$ cat config.mk
export PLATFORM = asap7
export DESIGN_NAME = alu_mem_serdes
export DESIGN_NICKNAME = d
export VERILOG_FILES = /design/src/rtl/alu_mem_serdes_pkg.sv /design/src/rtl/alu_mem_serdes_shreg.sv /design/src/rtl/alu_mem_serdes.sv
export SDC_FILE = /design/constraint.sdc
export NUM_CORES = 1
export LEC_CHECK = 0
export BUFFER_PORTS_ARGS = -buffer_cell BUFx2_ASAP7_75t_R
export CAP_MARGIN = 20
export CORE_ASPECT_RATIO = 1.4
export CORE_MARGIN = 1.2
export CORE_UTILIZATION = 44
export CORNER = BC
export DETAILED_ROUTE_END_ITERATION = 6
export PLACE_DENSITY = 0.76
export SYNTH_ARGS = -nofsm -noshare
export SYNTH_HDL_FRONTEND = slang
export SYNTH_SLANG_ARGS = --single-unit
$ cat constraint.sdc
# times in ps, capacitances in fF
create_clock -name clk -period 220 [get_ports clk]
set_input_delay 33 -clock clk [delete_from_list [all_inputs] [get_ports clk]]
set_output_delay 33 -clock clk [all_outputs]
set_load 1 [all_outputs]
$ cat src/rtl/alu_mem_serdes_pkg.sv
// alu_mem_serdes shared types: FSM state encoding and symbol-count helper.
// Imported by the shift-register sub-module and the top.
package alu_mem_serdes_pkg;

  typedef enum logic [2:0] {
    S_IDLE  = 3'd0,
    S_LD_LO = 3'd1,
    S_LD_HI = 3'd2,
    S_RUN   = 3'd3,
    S_ST_LO = 3'd4,
    S_ST_HI = 3'd5,
    S_DONE  = 3'd6
  } state_e;

  localparam int REG_BITS_DEF = 8;
  localparam int NSHIFT_DEF   = 2;

  function automatic int syms_per_byte(input int rb, input int ns);
    return rb / ns;
  endfunction

endpackage

$ cat src/rtl/alu_mem_serdes_shreg.sv
// 2*REG_BITS operand/result shift register: byte loads, hold, and
// serial insertion at bit 2*REG_BITS-1 (pair) or REG_BITS-1 (single).
module alu_mem_serdes_shreg
  import alu_mem_serdes_pkg::*;
#(
  parameter int REG_BITS = REG_BITS_DEF,
  parameter int NSHIFT   = NSHIFT_DEF
) (
  input  logic                  clk,
  input  logic                  reset,
  input  logic                  ld_lo_i,
  input  logic                  ld_hi_i,
  input  logic                  shift_i,
  input  logic                  pair_i,
  input  logic [REG_BITS-1:0]   byte_i,
  input  logic [NSHIFT-1:0]     sin_i,
  output logic [2*REG_BITS-1:0] q_o
);

  localparam int W = 2 * REG_BITS;

  logic [W-1:0] q_q, q_d;

  always_comb begin
    q_d = q_q;
    unique case (1'b1)
      ld_lo_i: q_d[REG_BITS-1:0] = byte_i;
      ld_hi_i: q_d[W-1:REG_BITS] = byte_i;
      shift_i && pair_i:
        q_d = {sin_i, q_q[W-1:NSHIFT]};
      shift_i && !pair_i:
        q_d[REG_BITS-1:0] =
          {sin_i, q_q[REG_BITS-1:NSHIFT]};
      default: ;
    endcase
  end

  always_ff @(posedge clk) begin
    if (reset) q_q <= '0;
    else       q_q <= q_d;
  end

  assign q_o = q_q;

endmodule

$ cat src/rtl/alu_mem_serdes.sv
// Memory operand stage for the bit-serial ALU: byte-wide fetch,
// NSHIFT-bit streaming in/out of one shift register, optional write-back.
module alu_mem_serdes
  import alu_mem_serdes_pkg::*;
#(
  parameter int REG_BITS = REG_BITS_DEF,
  parameter int NSHIFT   = NSHIFT_DEF
) (
  input  logic                clk,
  input  logic                reset,
  input  logic                start,
  input  logic                need_load,
  input  logic                need_store,
  input  logic                pair,
  output logic                busy,
  output logic                done,
  output logic                mem_req,
  output logic                mem_we,
  output logic                mem_hi,
  output logic [REG_BITS-1:0] mem_wdata,
  input  logic [REG_BITS-1:0] mem_rdata,
  input  logic                mem_ack,
  output logic                alu_go,
  input  logic                alu_active,
  input  logic                alu_op_done,
  output logic [NSHIFT-1:0]   data_in,
  input  logic [NSHIFT-1:0]   data_out
);

  localparam int SYMS = syms_per_byte(REG_BITS, NSHIFT);
  localparam int CW   = $clog2(2 * SYMS);

  state_e state_q, state_d;
  logic   st_q, st_d;
  logic   pr_q, pr_d;
  logic [CW-1:0] cnt_q, cnt_d;

  logic ld_lo, ld_hi, shift;
  logic [2*REG_BITS-1:0] sreg;

  alu_mem_serdes_shreg #(
    .REG_BITS(REG_BITS),
    .NSHIFT  (NSHIFT)
  ) u_shreg (
    .clk    (clk),
    .reset  (reset),
    .ld_lo_i(ld_lo),
    .ld_hi_i(ld_hi),
    .shift_i(shift),
    .pair_i (pr_q),
    .byte_i (mem_rdata),
    .sin_i  (data_out),
    .q_o    (sreg)
  );

  always_comb begin
    state_d = state_q;
    st_d    = st_q;
    pr_d    = pr_q;
    cnt_d   = cnt_q;
    ld_lo   = 1'b0;
    ld_hi   = 1'b0;
    shift   = 1'b0;
    unique case (state_q)
      S_IDLE: begin
        if (start) begin
          st_d    = need_store;
          pr_d    = pair;
          cnt_d   = '0;
          state_d = need_load ? S_LD_LO : S_RUN;
        end
      end
      S_LD_LO: begin
        if (mem_ack) begin
          ld_lo   = 1'b1;
          state_d = pr_q ? S_LD_HI : S_RUN;
        end
      end
      S_LD_HI: begin
        if (mem_ack) begin
          ld_hi   = 1'b1;
          state_d = S_RUN;
        end
      end
      S_RUN: begin
        // op_done only counts on a cycle the ALU actually moved a symbol
        if (alu_active) begin
          shift = 1'b1;
          cnt_d = cnt_q + CW'(1);
          if (alu_op_done)
            state_d = st_q ? S_ST_LO : S_DONE;
        end
      end
      S_ST_LO: begin
        if (mem_ack)
          state_d = pr_q ? S_ST_HI : S_DONE;
      end
      S_ST_HI: begin
        if (mem_ack) state_d = S_DONE;
      end
      S_DONE:  state_d = S_IDLE;
      default: state_d = S_IDLE;
    endcase
  end

  always_ff @(posedge clk) begin
    if (reset) begin
      state_q <= S_IDLE;
      st_q    <= 1'b0;
      pr_q    <= 1'b0;
      cnt_q   <= '0;
    end else begin
      state_q <= state_d;
      st_q    <= st_d;
      pr_q    <= pr_d;
      cnt_q   <= cnt_d;
    end
  end

  always_comb begin
    busy      = (state_q != S_IDLE);
    done      = (state_q == S_DONE);
    alu_go    = (state_q == S_RUN);
    mem_req   = 1'b0;
    mem_we    = 1'b0;
    mem_hi    = 1'b0;
    mem_wdata = '0;
    unique case (state_q)
      S_LD_LO: mem_req = 1'b1;
      S_LD_HI: begin
        mem_req = 1'b1;
        mem_hi  = 1'b1;
      end
      S_ST_LO: begin
        mem_req   = 1'b1;
        mem_we    = 1'b1;
        mem_wdata = sreg[REG_BITS-1:0];
      end
      S_ST_HI: begin
        mem_req   = 1'b1;
        mem_we    = 1'b1;
        mem_hi    = 1'b1;
        mem_wdata = sreg[2*REG_BITS-1:REG_BITS];
      end
      default: ;
    endcase
  end

  assign data_in = sreg[NSHIFT-1:0];

endmodule

$ cat asap7_excerpts/config.mk
# Excerpt of asap7/config.mk
# A value set with ?= is a default, which the design's own settings replace.
export DONT_USE_CELLS          = *x1p*_ASAP7* *xp*_ASAP7*
export DONT_USE_CELLS          += SDF* ICG*
export PLACE_DENSITY ?= 0.60
export MIN_ROUTING_LAYER       ?= M2
export MIN_CLK_ROUTING_LAYER   ?= M4
export MAX_ROUTING_LAYER       ?= M7
$ cat asap7_excerpts/tech.lef
# Excerpt of asap7/lef/asap7_tech_1x_201209.lef
LAYER M1
  TYPE ROUTING ;
  DIRECTION VERTICAL ;
  PITCH 0.036 ;
  WIDTH 0.018 ;
END M1
LAYER M2
  TYPE ROUTING ;
  DIRECTION HORIZONTAL ;
  WIDTH 0.018 ;
  PITCH 0.045 0.036 ;
END M2
LAYER M3
  TYPE ROUTING ;
  DIRECTION VERTICAL ;
  PITCH 0.036 ;
  WIDTH 0.018 ;
END M3
LAYER M4
  TYPE ROUTING ;
  DIRECTION HORIZONTAL ;
  PITCH 0.048 ;
  WIDTH 0.024 ;
END M4
LAYER M5
  TYPE ROUTING ;
  DIRECTION VERTICAL ;
  PITCH 0.048 ;
  WIDTH 0.024 ;
END M5
LAYER M6
  TYPE ROUTING ;
  DIRECTION HORIZONTAL ;
  PITCH 0.064 ;
  WIDTH 0.032 ;
END M6
LAYER M7
  TYPE ROUTING ;
  DIRECTION VERTICAL ;
  PITCH 0.064 ;
  WIDTH 0.032 ;
  TYPE ROUTING ;
  DIRECTION VERTICAL ;
END M7
# Excerpt of asap7/lef/asap7sc7p5t_28_R_1x_220121a.lef
SITE asap7sc7p5t
  CLASS CORE ;
  SIZE 0.054 BY 0.270 ;
END asap7sc7p5t
$ cat asap7_excerpts/setRC.tcl
# Excerpt of asap7/setRC.tcl
# Resistance in kohm and capacitance in fF, per um of wire. Final timing uses extracted values instead.
set_layer_rc -layer M2 -resistance 4.62311E-02 -capacitance 1.84542E-01
set_layer_rc -layer M3 -resistance 3.63251E-02 -capacitance 1.53955E-01
set_layer_rc -layer M4 -resistance 2.03083E-02 -capacitance 1.89434E-01
set_layer_rc -layer M5 -resistance 1.93005E-02 -capacitance 1.71593E-01
set_layer_rc -layer M6 -resistance 1.18619E-02 -capacitance 1.76146E-01
set_layer_rc -layer M7 -resistance 1.25311E-02 -capacitance 1.47030E-01
set_wire_rc -signal -resistance 3.23151E-02 -capacitance 1.73323E-01
set_wire_rc -clock -resistance 5.13971E-02 -capacitance 1.44549E-01
$ cat asap7_excerpts/cells.lib
/* Excerpt of the cell library that the flow read, with its values unchanged. Cells: for some kinds
   of gate, the type with the most total area after synthesis of run 1. It also covers part of the
   worst setup path after synthesis of run 1. Delay tables are given for some arcs of that path, cut
   to the rows and columns near its slews and loads. Of an arc's conditions, only those that set its
   delay on the path are kept. The other tables are samples, cut to their first index points. All
   files have the units and conditions of the first. Other cells, attributes and tables are omitted.
   */
/* asap7/lib/NLDM/asap7sc7p5t_AO_RVT_FF_nldm_211120.lib.gz */
library (asap7sc7p5t_AO_RVT_FF_nldm_211120) {
  delay_model : table_lookup;
  capacitive_load_unit (1,ff);
  leakage_power_unit : "1pW";
  time_unit : "1ps";
  voltage_unit : "1V";
  input_threshold_pct_fall : 50;
  input_threshold_pct_rise : 50;
  nom_temperature : 0;
  nom_voltage : 0.77;
  output_threshold_pct_fall : 50;
  output_threshold_pct_rise : 50;
  slew_lower_threshold_pct_fall : 10;
  slew_lower_threshold_pct_rise : 10;
  slew_upper_threshold_pct_fall : 90;
  slew_upper_threshold_pct_rise : 90;
  operating_conditions (PVT_0P77V_0C) {
    process : 1;
    temperature : 0;
    voltage : 0.77;
  }
  lu_table_template (delay_template_7x7_x1) {
    variable_1 : input_net_transition;
    variable_2 : total_output_net_capacitance;
  }
  cell (AO22x2_ASAP7_75t_R) {
    area : 0.1458;
    pin (Y) {
      direction : output;
      function : "(A1 * A2) + (B1 * B2)";
      max_capacitance : 92.16;
      timing () {
        related_pin : "A2";
        timing_sense : positive_unate;
        timing_type : combinational;
        when : "(A1 * !B1 * B2)";
        cell_rise (delay_template_7x7_x1) {
          index_1 ("10, 20");
          index_2 ("2.88, 5.76");
          values ( \
            "20.844, 25.3519", \
            "23.7665, 28.2686" \
          );
        }
      }
    }
    pin (A1) {
      direction : input;
      capacitance : 0.572704;
    }
    pin (A2) {
      direction : input;
      capacitance : 0.622443;
    }
    pin (B1) {
      direction : input;
      capacitance : 0.609381;
    }
    pin (B2) {
      direction : input;
      capacitance : 0.648766;
    }
  }
}
/* asap7/lib/NLDM/asap7sc7p5t_INVBUF_RVT_FF_nldm_220122.lib.gz */
library (asap7sc7p5t_INVBUF_RVT_FF_nldm_211120) {
  lu_table_template (delay_template_7x7_x1) {
    variable_1 : input_net_transition;
    variable_2 : total_output_net_capacitance;
  }
  cell (BUFx6f_ASAP7_75t_R) {
    area : 0.1458;
    pin (Y) {
      direction : output;
      function : "A";
      max_capacitance : 184.32;
      timing () {
        related_pin : "A";
        timing_sense : positive_unate;
        timing_type : combinational;
        cell_fall (delay_template_7x7_x1) {
          index_1 ("20, 40");
          index_2 ("2.88, 5.76, 11.52");
          values ( \
            "16.4406, 18.0847, 20.795", \
            "20.8547, 22.59, 25.426" \
          );
        }
      }
    }
    pin (A) {
      direction : input;
      capacitance : 1.33316;
    }
  }
}
/* asap7/lib/NLDM/asap7sc7p5t_OA_RVT_FF_nldm_211120.lib.gz */
library (asap7sc7p5t_OA_RVT_FF_nldm_211120) {
  power_lut_template (power_template_7x7_x1) {
    variable_1 : input_transition_time;
    variable_2 : total_output_net_capacitance;
  }
  cell (OA211x2_ASAP7_75t_R) {
    area : 0.11664;
    leakage_power () {
      value : 109.87;
    }
    pin (Y) {
      direction : output;
      function : "(A1 * B * C) + (A2 * B * C)";
      max_capacitance : 92.16;
      internal_power () {
        related_pin : "C";
        when : "(!A1 * A2 * B)";
        rise_power (power_template_7x7_x1) {
          index_1 ("5, 10");
          index_2 ("1.44, 2.88");
          values ( \
            "0.241871, 0.248194", \
            "0.239628, 0.245737" \
          );
        }
      }
    }
    pin (A1) {
      direction : input;
      capacitance : 0.541166;
    }
    pin (A2) {
      direction : input;
      capacitance : 0.570419;
    }
    pin (B) {
      direction : input;
      capacitance : 0.437017;
    }
    pin (C) {
      direction : input;
      capacitance : 0.447261;
    }
  }
}
/* asap7/lib/NLDM/asap7sc7p5t_SIMPLE_RVT_FF_nldm_211120.lib.gz */
library (asap7sc7p5t_SIMPLE_RVT_FF_nldm_250407) {
  lu_table_template (delay_template_7x7) {
    variable_1 : input_net_transition;
    variable_2 : total_output_net_capacitance;
  }
  cell (AND3x2_ASAP7_75t_R) {
    area : 0.10206;
    pin (Y) {
      direction : output;
      function : "(A * B * C)";
      max_capacitance : 92.16;
      timing () {
        related_pin : "C";
        timing_sense : positive_unate;
        timing_type : combinational;
        cell_rise (delay_template_7x7) {
          index_1 ("5, 10");
          index_2 ("1.44, 2.88, 5.76");
          values ( \
            "20.8595, 23.7911, 28.6501", \
            "21.5565, 24.4839, 29.3456" \
          );
        }
      }
    }
    pin (A) {
      direction : input;
      capacitance : 0.654126;
    }
    pin (B) {
      direction : input;
      capacitance : 0.612335;
    }
    pin (C) {
      direction : input;
      capacitance : 0.645518;
    }
  }
  cell (NAND2x1_ASAP7_75t_R) {
    area : 0.08748;
    cell_leakage_power : 73.0228;
    leakage_power () {
      value : 73.0228;
    }
    pin (Y) {
      direction : output;
      function : "(!A) + (!B)";
      max_capacitance : 46.08;
    }
    pin (A) {
      direction : input;
      capacitance : 1.07898;
    }
    pin (B) {
      direction : input;
      capacitance : 1.08055;
    }
  }
  cell (NAND2x2_ASAP7_75t_R) {
    area : 0.1458;
    pin (Y) {
      direction : output;
      function : "(!A) + (!B)";
      max_capacitance : 92.16;
      timing () {
        related_pin : "B";
        timing_sense : negative_unate;
        timing_type : combinational;
        cell_rise (delay_template_7x7) {
          index_1 ("10, 20, 40");
          index_2 ("1.44, 2.88");
          values ( \
            "7.92297, 10.0419", \
            "10.1703, 12.9648", \
            "13.4707, 17.103" \
          );
        }
      }
    }
    pin (A) {
      direction : input;
      capacitance : 2.09909;
    }
    pin (B) {
      direction : input;
      capacitance : 2.22176;
    }
  }
  cell (XNOR2x1_ASAP7_75t_R) {
    area : 0.17496;
    pin (Y) {
      direction : output;
      function : "(A * B) + (!A * !B)";
      max_capacitance : 46.08;
      timing () {
        related_pin : "B";
        timing_sense : positive_unate;
        timing_type : combinational;
        when : "A";
        cell_rise (delay_template_7x7) {
          index_1 ("10, 20");
          index_2 ("1.44, 2.88");
          values ( \
            "16.6891, 19.1478", \
            "18.4264, 20.9045" \
          );
        }
      }
    }
    pin (A) {
      direction : input;
      capacitance : 1.68122;
    }
    pin (B) {
      direction : input;
      capacitance : 1.69924;
    }
  }
}
/* asap7/lib/NLDM/asap7sc7p5t_SEQ_RVT_FF_nldm_220123.lib */
library (asap7sc7p5t_SEQ_RVT_FF_nldm_220123) {
  lu_table_template (delay_template_7x7) {
    variable_1 : input_net_transition;
    variable_2 : total_output_net_capacitance;
  }
  power_lut_template (passive_power_template_7x1) {
    variable_1 : input_transition_time;
  }
  cell (DFFHQNx1_ASAP7_75t_R) {
    area : 0.2916;
    leakage_power () {
      value : 150.698;
    }
    pin (QN) {
      direction : output;
      function : "IQN";
      max_capacitance : 46.08;
      timing () {
        related_pin : "CLK";
        timing_sense : non_unate;
        timing_type : rising_edge;
        cell_fall (delay_template_7x7) {
          index_1 ("5, 10, 20");
          index_2 ("2.88, 5.76");
          values ( \
            "41.5655, 50.4255", \
            "43.095, 51.954", \
            "45.8049, 54.6668" \
          );
        }
      }
    }
    pin (CLK) {
      direction : input;
      capacitance : 0.52201;
      internal_power () {
        when : "(!D * !QN)";
        fall_power (passive_power_template_7x1) {
          index_1 ("5, 10, 20");
          values ( \
            "0.729938, 0.724046, 0.718802" \
          );
        }
      }
    }
    pin (D) {
      direction : input;
      capacitance : 0.62135;
    }
    ff (IQN,IQNN) {
      clocked_on : "CLK";
      next_state : "!D";
    }
  }
}
# Word level (Yosys, flattened, before mapping)
# Cells that the tools add are included.
[totals]
ff_bits = 21
latchBits = 0
mem_bits_rw = 0
mem_bits_ro = 0
in_bits = 19
out_inout_bits = 16
mem_count = 0
[op_classes]
add_sub_neg = 0
multipliers = 0
div = 0
order_cmp = 0
eq_ne = 13
n_shift = 0
mux = 23
bitwise_logic = 0
n_reduce_logical = 12
[ops]
columns = ["operator", "count"]
rows = [
  ["$pmux 8 s2", 2],
  ["$pmux 8 s3", 1],
  ["$mux 3", 7],
  ["$pmux 3 s6", 1],
  ["$ne 2x2->1 const B", 5],
  ["$eq 3x3->1 const B", 3],
  ["$mux 1", 9],
  ["$reduce_and 7->1", 1],
  ["$eq 3x2->1 const B", 2],
  ["$mux 2", 3],
  ["$reduce_bool 3->1", 2],
  ["$ne 2x1->1 const B", 2],
  ["$reduce_or 2->1", 2],
  ["$reduce_or 4->1", 1],
  ["$eq 3x1->1 const B", 1],
  ["$logic_not 3->1", 1],
  ["$logic_and 1x1->1", 2],
  ["$reduce_and 2->1", 1],
  ["$reduce_bool 2->1", 1],
  ["$logic_not 1->1", 1],
]

# Depth between registers and ports, before layout
# Gate-level depths: netlist of run 1.
[depth]
ltp_word = 4
ltp_mapped = 7
depth_no_buf = 5

# Cells and area by module
# Synthesis of run 1 repeated with hierarchy kept, for this count alone.
[unflattened]
cells_unflattened = 172
area_unflattened_um2 = 20.150
[by_module_without_submodules]
columns = ["module", "n_inst", "cells_each", "area_each_um2", "seq_area_each_um2"]
rows = [
  ["alu_mem_serdes_shreg", 1, 97, 12.306, 4.666],
  ["alu_mem_serdes", 1, 75, 7.844, 1.458],
]

# Worst setup path after synthesis of run 1
# OpenSTA, ideal clock, no wires.
[synth_timing]
path_type = "register to register"
startpoint = "register state_q[2]"
endpoint = "register state_q[0]"
setup_ps = 15.2
t_arrival_ps = 153.5
setup_slack_ps = 51.3
stages_incl_launch_ff = 7
path_buffers = 1
synth_period_minus_slack_ps = 168.7
cell_sequence = "DFFHQNx1 BUFx6f NAND2x2 XNOR2x1 AO22x2 AO221x1 AND3x2"
[synth_between]
elab_chain_cells = 3
elab_cells_between_ends = 15
[synth_lines]
columns = ["item", "line", "text"]
rows = [
  ["from (decl)", "alu_mem_serdes.sv:33", "state_e state_q, state_d;"],
  ["from (signal assigned)", "alu_mem_serdes.sv:113", "state_q <= state_d;"],
  ["$eq 3x2->1 (tied with other cells)", "--", ""],
  ["$ne 2x1->1 (no line) or $ne 2x2->1 (tied branches)", "--", ""],
  ["$reduce_and 7->1 (no line)", "--", ""],
]
# Several ways; a longest one is shown, not always the timed one.
# A chain may end at the register's enable or synchronous reset.

# Worst setup path after layout of run 1
[layout_timing]
startpoint = "register state_q[2]"
endpoint = "output port mem_wdata[3]"
[layout_between]
elab_chain_cells = 2
elab_cells_between_ends = 3
[layout_lines]
columns = ["item", "line", "text"]
rows = [
  ["$eq 3x3->1", "alu_mem_serdes.sv:128", "unique case (state_q)"],
  ["$pmux 8 s2 *", "alu_mem_serdes.sv:128", ""],
  ["to (decl)", "alu_mem_serdes.sv:20", "output logic [REG_BITS-1:0] mem_wdata,"],
]
# Mark *: on every way between the ends. The rest lies on a longest branch, timed or not.

# Use of the excerpt's cells after synthesis of run 1
[synth_cells_by_type]
columns = ["cell", "count", "total_area_um2"]
rows = [
  ["DFFHQNx1", 21, 6.124],
  ["OA211x2", 25, 2.916],
  ["NAND2x1", 29, 2.537],
  ["BUFx6f", 2, 0.292],
  ["XNOR2x1", 1, 0.175],
  ["AO22x2", 1, 0.146],
  ["NAND2x2", 1, 0.146],
  ["AND3x2", 1, 0.102],
  ["other types (22)", 81, 8.121],
  ["all cells", 162, 20.558],
]

# Cell delays on the worst setup path before layout of run 1
# OpenSTA, ideal clock, no wires.
[synth_launch]
path_type = "register to register"
launch_clock_arrival_ps = 0.0
[synth_arcs]
columns = ["cell", "pins", "edge_in_out", "in_slew_ps", "load_fF", "cell_delay_ps"]
rows = [
  ["DFFHQNx1", "CLK -> QN", "rise -> fall", 0.0, 3.89, 43.1],
  ["BUFx6f", "A -> Y", "fall -> fall", 29.5, 8.76, 21.7],
  ["NAND2x2", "B -> Y", "fall -> rise", 11.5, 2.79, 10.4],
  ["XNOR2x1", "B -> Y", "rise -> rise", 19.1, 1.62, 18.6],
  ["AO22x2", "A2 -> Y", "rise -> rise", 18.6, 3.21, 23.9],
  ["AO221x1", "C -> Y", "rise -> rise", 14.3, 0.65, 16.1],
  ["AND3x2", "C -> Y", "rise -> rise", 9.4, 0.62, 19.8],
]
[synth_capture]
t_arrival_ps = 153.5
required_ps = 204.8
setup_slack_ps = 51.3

==> key figures, run 1 <==
Timing
  – Rel. slew slack: 79.5%
  – Max Slew Vio Count: 0
  – Setup TNS: 0 ps
  – Final Hold Fails: 0
  – Measured slew at the worst slew-check pin: 65.5 ps
  – Fin Clk Skew: 2.76 ps
  – Period minus WS final: 207 ps
  – FMAX: 4820 MHz
  – Final cycle utilization of the critical path: 94.3%
  – RSZ-0062 raised after global routing: false
  – Final Setup Violations: 0

Logic synthesis
  – Synth Net Count: 181
  – Area leader, netlist: DFFHQNx1
  – Synth Warn #: 1
  – Async SR Flop Fraction: 0%
  – Post-Syn Area: 20.6 um2
  – Cell variety after synth: 30
  – Most frequent cells after synthesis: NAND2x1 (29), OA211x2 (25), DFFHQNx1 (21)
  – Dominant cells by area after synthesis: DFFHQNx1 (30%), OA211x2 (14%), NAND2x1 (12%)
  – Most common cell in the netlist: NAND2x1
  – Dominant synthesized flop cell: DFFHQNx1
  – Seq/Total Area, Yosys: 29.8%
  – Synth Instances: 162
  – Syn_area_per_cell: 0.127 um2
  – Synth Register Bits: 21
  – Top-area cell type share of the netlist area: 29.8%

Clocking
  – Clock Path Buffers: 2
  – TritonCTS clock tree: built
  – Worst skew pair latency: 35 ps
  – CTS Hold Bufs: 0
  – Setup bufs post-CTS: 0
  – Clock transition at path regs: 28 ps
  – Clk sinks: 21
  – CTS H-Tree Depth: 1
  – PostCTS Resize Cnt: 0
  – CTS Root Cell: BUFx2
  – Num CTS Buffers: 3

Pwr
  – PD cells: 30000 nW/um2
  – Sw Share: 40.4%
  – Psw: 0.000295 W
  – Comb pwr share: 51.7%
  – Leakage: 14.4 nW
  – Sequential power share: 35.1%
  – Peak supply drop: 15.4 mV
  – Internal Dissipation: 0.000435 W
  – Clock power share: 13.2%
  – Final Total Pwr: 0.000730 W

Critical path
  – Cells along the critical path: INVx3, AND2x2, OA211x2, BUFx2
  – Flop2flop setup slack: 32 ps
  – CP max stage delay: 59 ps
  – Worst Path Arrival: 175 ps
  – Bufs and invs on worst path: 2
  – Slowest cell on crit path: DFFHQNx1
  – Top delay family on crit path: flip-flops
  – WP data required: 187 ps
  – WS Path Type: reg -> out
  – Crit. End Element: output pin
  – Crit start category: flip-flop
  – CP max FO: 11

Worst hold path
  – Worst hold path class: in -> reg

Finish
  – Fillers: 252
  – Area growth syn-to-layout: 18.4%
  – Ant diodes: 0
  – Share of cells above drive strength 1: 42.4%
  – Nets: 211

Global routing
  – First-pass GRT wire length: 707 um
  – Grt ovf: 0
  – Vias in the first global route: 1573
  – Largest net degree at the start of global routing: 17
  – Total track usage: 6.39%

Route
  – DRC viols: 0
  – Via-to-Cell Ratio: 6.22
  – Pre-antenna DRT Iters: 3
  – WL per Instance: 1.77 um
  – DRT iter0 DRCs: 26
  – Remaining antenna violation count after routing: 0
  – Routed WL: 440 um
  – Total vias in the final route: 1550

Placed design
  – RD Place Congestion: 0.484
  – Port bufs: 34
  – Post-DP HPWL: 361 um

Die
  – Top-Level Pins: 35
  – Starting density of the core: 45.9%
  – Horiz. Die Dim: 8.18 um
  – Row Count: 29
  – Core area: 44.8 um2
  – Die area: 85.7 um2
  – DIE HEIGHT: 10.5 um

Flow run
  – Max Cap Violations: 0

Run status
  – Outcome: finished, final reports clean
==> cell families after synthesis <==
logic type,after synthesis,synth area share [%]
xor+xnor,1,0.851
flops,21,29.8
compound gates,58,36.4
simple gates,51,22.6
buf+inv,31,10.4
==> metrics by stage <==
step	worst slack (ps)	cells	utilization [%]	hold slack, ps	cell area, um2
after floorplan	51.3	162	-	36.7	20.6
after CTS	7.40	249	54.3	13.6	24.3
final	12.5	249	54.3	13.7	24.3
after global routing	8.43	249	54.3	13.1	24.3
after global placement	39.4	245	53.3	40.5	23.9
after detailed placement	36.3	245	53.3	40.3	23.9
==> flip-flops by register name (all words and copies together), names as in the netlist <==
| register | flops |
|---|---|
| pr_q | 1 |
| st_q | 1 |
| state_q | 3 |
| u_shreg.q_o | 16 |
==> area by class of cell <==
cell class / count / area (um2) / share of cell area [%]
Multi-Input combinational cell: 110 / 12.3 / 50.6
Timing Repair Buffer: 40 / 3.00 / 12.3
Tap cell: 58 / 1.69 / 6.95
Sequential cell: 21 / 6.12 / 25.2
Inverter: 16 / 0.758 / 3.12
Clock buffer: 4 / 0.452 / 1.86
==> layout by cell type, fill, tap and decap left out, types with 4 or more instances in the layout <==
cell type / n
DFFHQNx1: 21
NAND2x1: 29
OA211x2: 25
AND2x2: 4
AOI211x1: 11
BUFx2: 37
AND3x1: 5
AO21x1: 8
BUFx3: 6
NOR2x1: 5
INVx1: 13
==> power groups by stage <==
stage	clock network, W	logic [W]	registers, W
CTS	0.0000967	0.000379	0.000256
global placement	0	0.000371	0.000262
detailed placement	0	0.000377	0.000263
finish	0.0000963	0.000377	0.000257
floorplan	0	0.000334	0.000255
global route	0.000100	0.000398	0.000260
==> per-layer routing <==
metal	share of wire, %	wire length, um	GRT usage (%)	vias to the layer above
M3	55	242	15.1	60
M7	0	0	0	-
M4	6.8	30	2.11	14
M1	-	-	-	628
M2	35	152	11.7	848
M6	0	0	0	0
M5	3.0	13	1.66	0
==> worst paths after layout <==
check	depth (start not counted)	from	to
min	3	mem_rdata[4]	u_shreg.q_o[12]
max	4	state_q[2]	mem_wdata[3]
max reg2reg	5	state_q[2]	u_shreg.q_o[11]
min reg2reg	1	u_shreg.q_o[1]	u_shreg.q_o[1]
==> worst min-delay path: stages <==
cell and delay [ps]:
BUFx2 13, AOI22x1 9, AOI21x1 7
Power figures use the tool's default switching activity.
==> run 2: changes to the inputs <==
--- a/config.mk
+++ b/config.mk
@@ -8,7 +8,7 @@
 export BUFFER_PORTS_ARGS = -buffer_cell BUFx2_ASAP7_75t_R
 export CAP_MARGIN = 20
 export CORE_ASPECT_RATIO = 1.4
-export CORE_MARGIN = 1.2
+export CORE_MARGIN = 0.75
 export CORE_UTILIZATION = 44
 export CORNER = BC
 export DETAILED_ROUTE_END_ITERATION = 6
==> run 2 against run 1 <==
Critical path depth unchanged. Fmax down 1.2%. Total power down 0.27%. Combinational power about the same. Clock power about the same. Worst hold slack worse by 2.0 ps. Register-to-register slack about the same. Cell area about the same. Highest routed layer unchanged. Wire length down 4.8%. Global-route usage up 1.7 points. Cell count unchanged.
==> key figures, run 2 (synthesized netlist as in run 1, its figures left out) <==
Critical path
  – Flop2flop setup slack: 33 ps (about the same)
  – WS Path Type: reg -> out
  – Crit path from: state_q[2]
  – WP data required: 187 ps (about the same)
  – R2R cell count: 6 (+1)
  – R2R Path End: u_shreg.q_o[9]
  – Crit start category: flip-flop
  – CP endpoint: mem_wdata[2]
  – Crit. End Element: output pin
  – FF-to-FF Start: state_q[0]
  – Worst Path Arrival: 177 ps (+3 ps)
  – CP max FO: 11 (unchanged)

Pwr
  – Leakage: 14.4 nW (about the same)
  – Clock power share: 13.2% (about the same)
  – Peak supply drop: 12.4 mV (-20%)
  – Internal Dissipation: 0.000436 W (+0.11%)
  – Comb pwr share: 51.8% (about the same)
  – Psw: 0.000293 W (-0.81%)
  – Sequential power share: 35.0% (about the same)
  – Sw Share: 40.2% (-0.22 points)
  – PD cells: 30000 nW/um2 (-0.21%)

Route
  – DRT iter0 DRCs: 32 (+23%)
  – Remaining antenna violation count after routing: 0 (unchanged)
  – WL per Instance: 1.68 um (-4.8%)
  – DRC viols: 0 (unchanged)
  – Pre-antenna DRT Iters: 4 (+1)
  – Via-to-Cell Ratio: 6.40 (+2.8%)
  – Routed WL: 419 um (-4.8%)
  – Total vias in the final route: 1593 (+2.8%)

Global routing
  – Largest net degree at the start of global routing: 17 (unchanged)
  – Total track usage: 8.08% (+1.7 points)
  – M2 Track Usage GR: 15.9% (+4.2 points)
  – M4 Resource Use GR: 2.73% (+0.63 points)
  – First-pass GRT wire length: 701 um (-0.85%)
  – Grt M3 use: 18.3% (+3.2 points)
  – Busiest grt layer: M3
  – Grt ovf: 0 (unchanged)
  – Vias in the first global route: 1595 (+1.4%)

Timing
  – Period minus WS final: 210 ps (+2.55 ps)
  – Measured slew at the worst slew-check pin: 68.6 ps (+3.12 ps)
  – Final Hold Fails: 0 (unchanged)
  – FMAX: 4760 MHz (-1.2%)
  – Final hold slack: 11.7 ps (-1.99 ps)
  – Fin Clk Skew: 3.13 ps (+0.366 ps)
  – RSZ-0062 raised after global routing: false
  – Setup WS post-layout: 9.95 ps (-2.55 ps)
  – Max Slew Vio Count: 0 (unchanged)
  – Final Setup Violations: 0 (unchanged)
  – Final cycle utilization of the critical path: 95.5% (+1.2 points)
  – Rel. slew slack: 78.6% (-0.98 points)
  – Setup TNS: 0 ps (unchanged)

Run status
  – Outcome: finished, final reports clean

Finish
  – Commonest non-fill, non-tap cells in the layout: BUFx2 (37), NAND2x1 (29), OA211x2 (25)
  – Nets: 211 (unchanged)
  – Ant diodes: 0 (unchanged)
  – Share of cells above drive strength 1: 41.9% (-0.52 points)
  – Commonest non-fill, non-tap cell in the layout: BUFx2
  – Non-filler instance count after layout: 249 (unchanged)
  – Core Util, Final: 54.3% (about the same)
  – Largest register FFs: 16 (unchanged)
  – Area growth syn-to-layout: 18.3% (about the same)

Clocking
  – Worst skew pair latency: 36 ps (about the same)
  – CTS H-Tree Depth: 1 (unchanged)
  – PostCTS Resize Cnt: 0 (unchanged)
  – Clk sinks: 21 (unchanged)
  – TritonCTS clock tree: built
  – Num CTS Buffers: 3 (unchanged)
  – CTS Root Cell: BUFx2
  – CTS Hold Bufs: 0 (unchanged)
  – Clock Path Buffers: 2 (unchanged)
  – Clock transition at path regs: 29 ps (about the same)
  – Setup bufs post-CTS: 0 (unchanged)

Placed design
  – Placed Instances: 245 (unchanged)
  – RD Place Congestion: 0.534 (+10%)
  – Post-DP HPWL: 338 um (-6.4%)
  – Port bufs: 34 (unchanged)
  – Setup WS pre-CTS: 36.6 ps (+0.325 ps)

Die
  – Row Count: 29 (unchanged)
  – Top-Level Pins: 35 (unchanged)
  – Horiz. Die Dim: 7.28 um (-11%)
  – DIE HEIGHT: 9.59 um (-8.6%)
  – Die area: 69.7 um2 (-19%)
  – Core area: 44.8 um2 (unchanged)
  – Starting density of the core: 45.9% (unchanged)

Flow run
  – Max Cap Violations: 0 (unchanged)

Worst hold path
  – Worst hold path class: in -> reg
-- run 2: cell types whose count changed in the layout (fill, tap and decap cells not counted) --
cell,change
INVx1,+1
INVx2,-1
-- run 2: area by class of cell --
| class | count | area (um2) |
|---|---|---|
| fill | 251 | 20.5 |
| tap | 58 | 1.69 |
| multi-input combinational | 110 | 12.3 |
| clock buffer | 4 | 0.452 |
| sequential | 21 | 6.12 |
| inverter | 16 | 0.744 |
| timing repair buffer | 40 | 3.00 |
-- run 2: worst min path at each step --
stage | slack [ps] | cells past startpoint | startpoint | endpoint
2_1_floorplan | 37 | 2 | mem_rdata[4] | u_shreg.q_o[12]
3_3_place_gp | 41 | 1 | u_shreg.q_o[1] | u_shreg.q_o[1]
3_5_place_dp | 41 | 1 | u_shreg.q_o[1] | u_shreg.q_o[1]
4_1_cts | 12 | 3 | mem_rdata[4] | u_shreg.q_o[12]
5_1_grt | 11 | 3 | mem_rdata[4] | u_shreg.q_o[12]
6_report | 12 | 3 | mem_rdata[4] | u_shreg.q_o[12]
-- run 2: per-stage QoR --
stage / area, um2 / power [W]
3_5_place_dp: 23.9 / 0.000638
6_report: 24.3 / 0.000729
4_1_cts: 24.3 / 0.000730
5_1_grt: 24.3 / 0.000758
3_3_place_gp: 23.9 / 0.000633
2_1_floorplan: 20.6 / 0.000588
-- run 2: power by group through the flow --
stage	Clock, W	Combinational [W]	Sequential [W]
global placement	0	0.000372	0.000261
finish	0.0000964	0.000377	0.000255
detailed placement	0	0.000377	0.000261
global route	0.000100	0.000399	0.000258
floorplan	0	0.000334	0.000255
CTS	0.0000970	0.000378	0.000255
-- run 2: worst max-delay path: stages, from the launching register on --
cell and delay, ps:
DFFHQNx1 59, INVx3 11, AND2x2 24, OA211x2 30, BUFx2 15
-- run 2: layer usage --
layer / routed length (um) / part of all wire [%] / vias up
M1: - / - / 628
M2: 139 / 33 / 852
M3: 227 / 54 / 101
M4: 43 / 10 / 12
M5: 9 / 2.1 / 0
M6: 0 / 0 / 0
M7: 0 / 0 / -
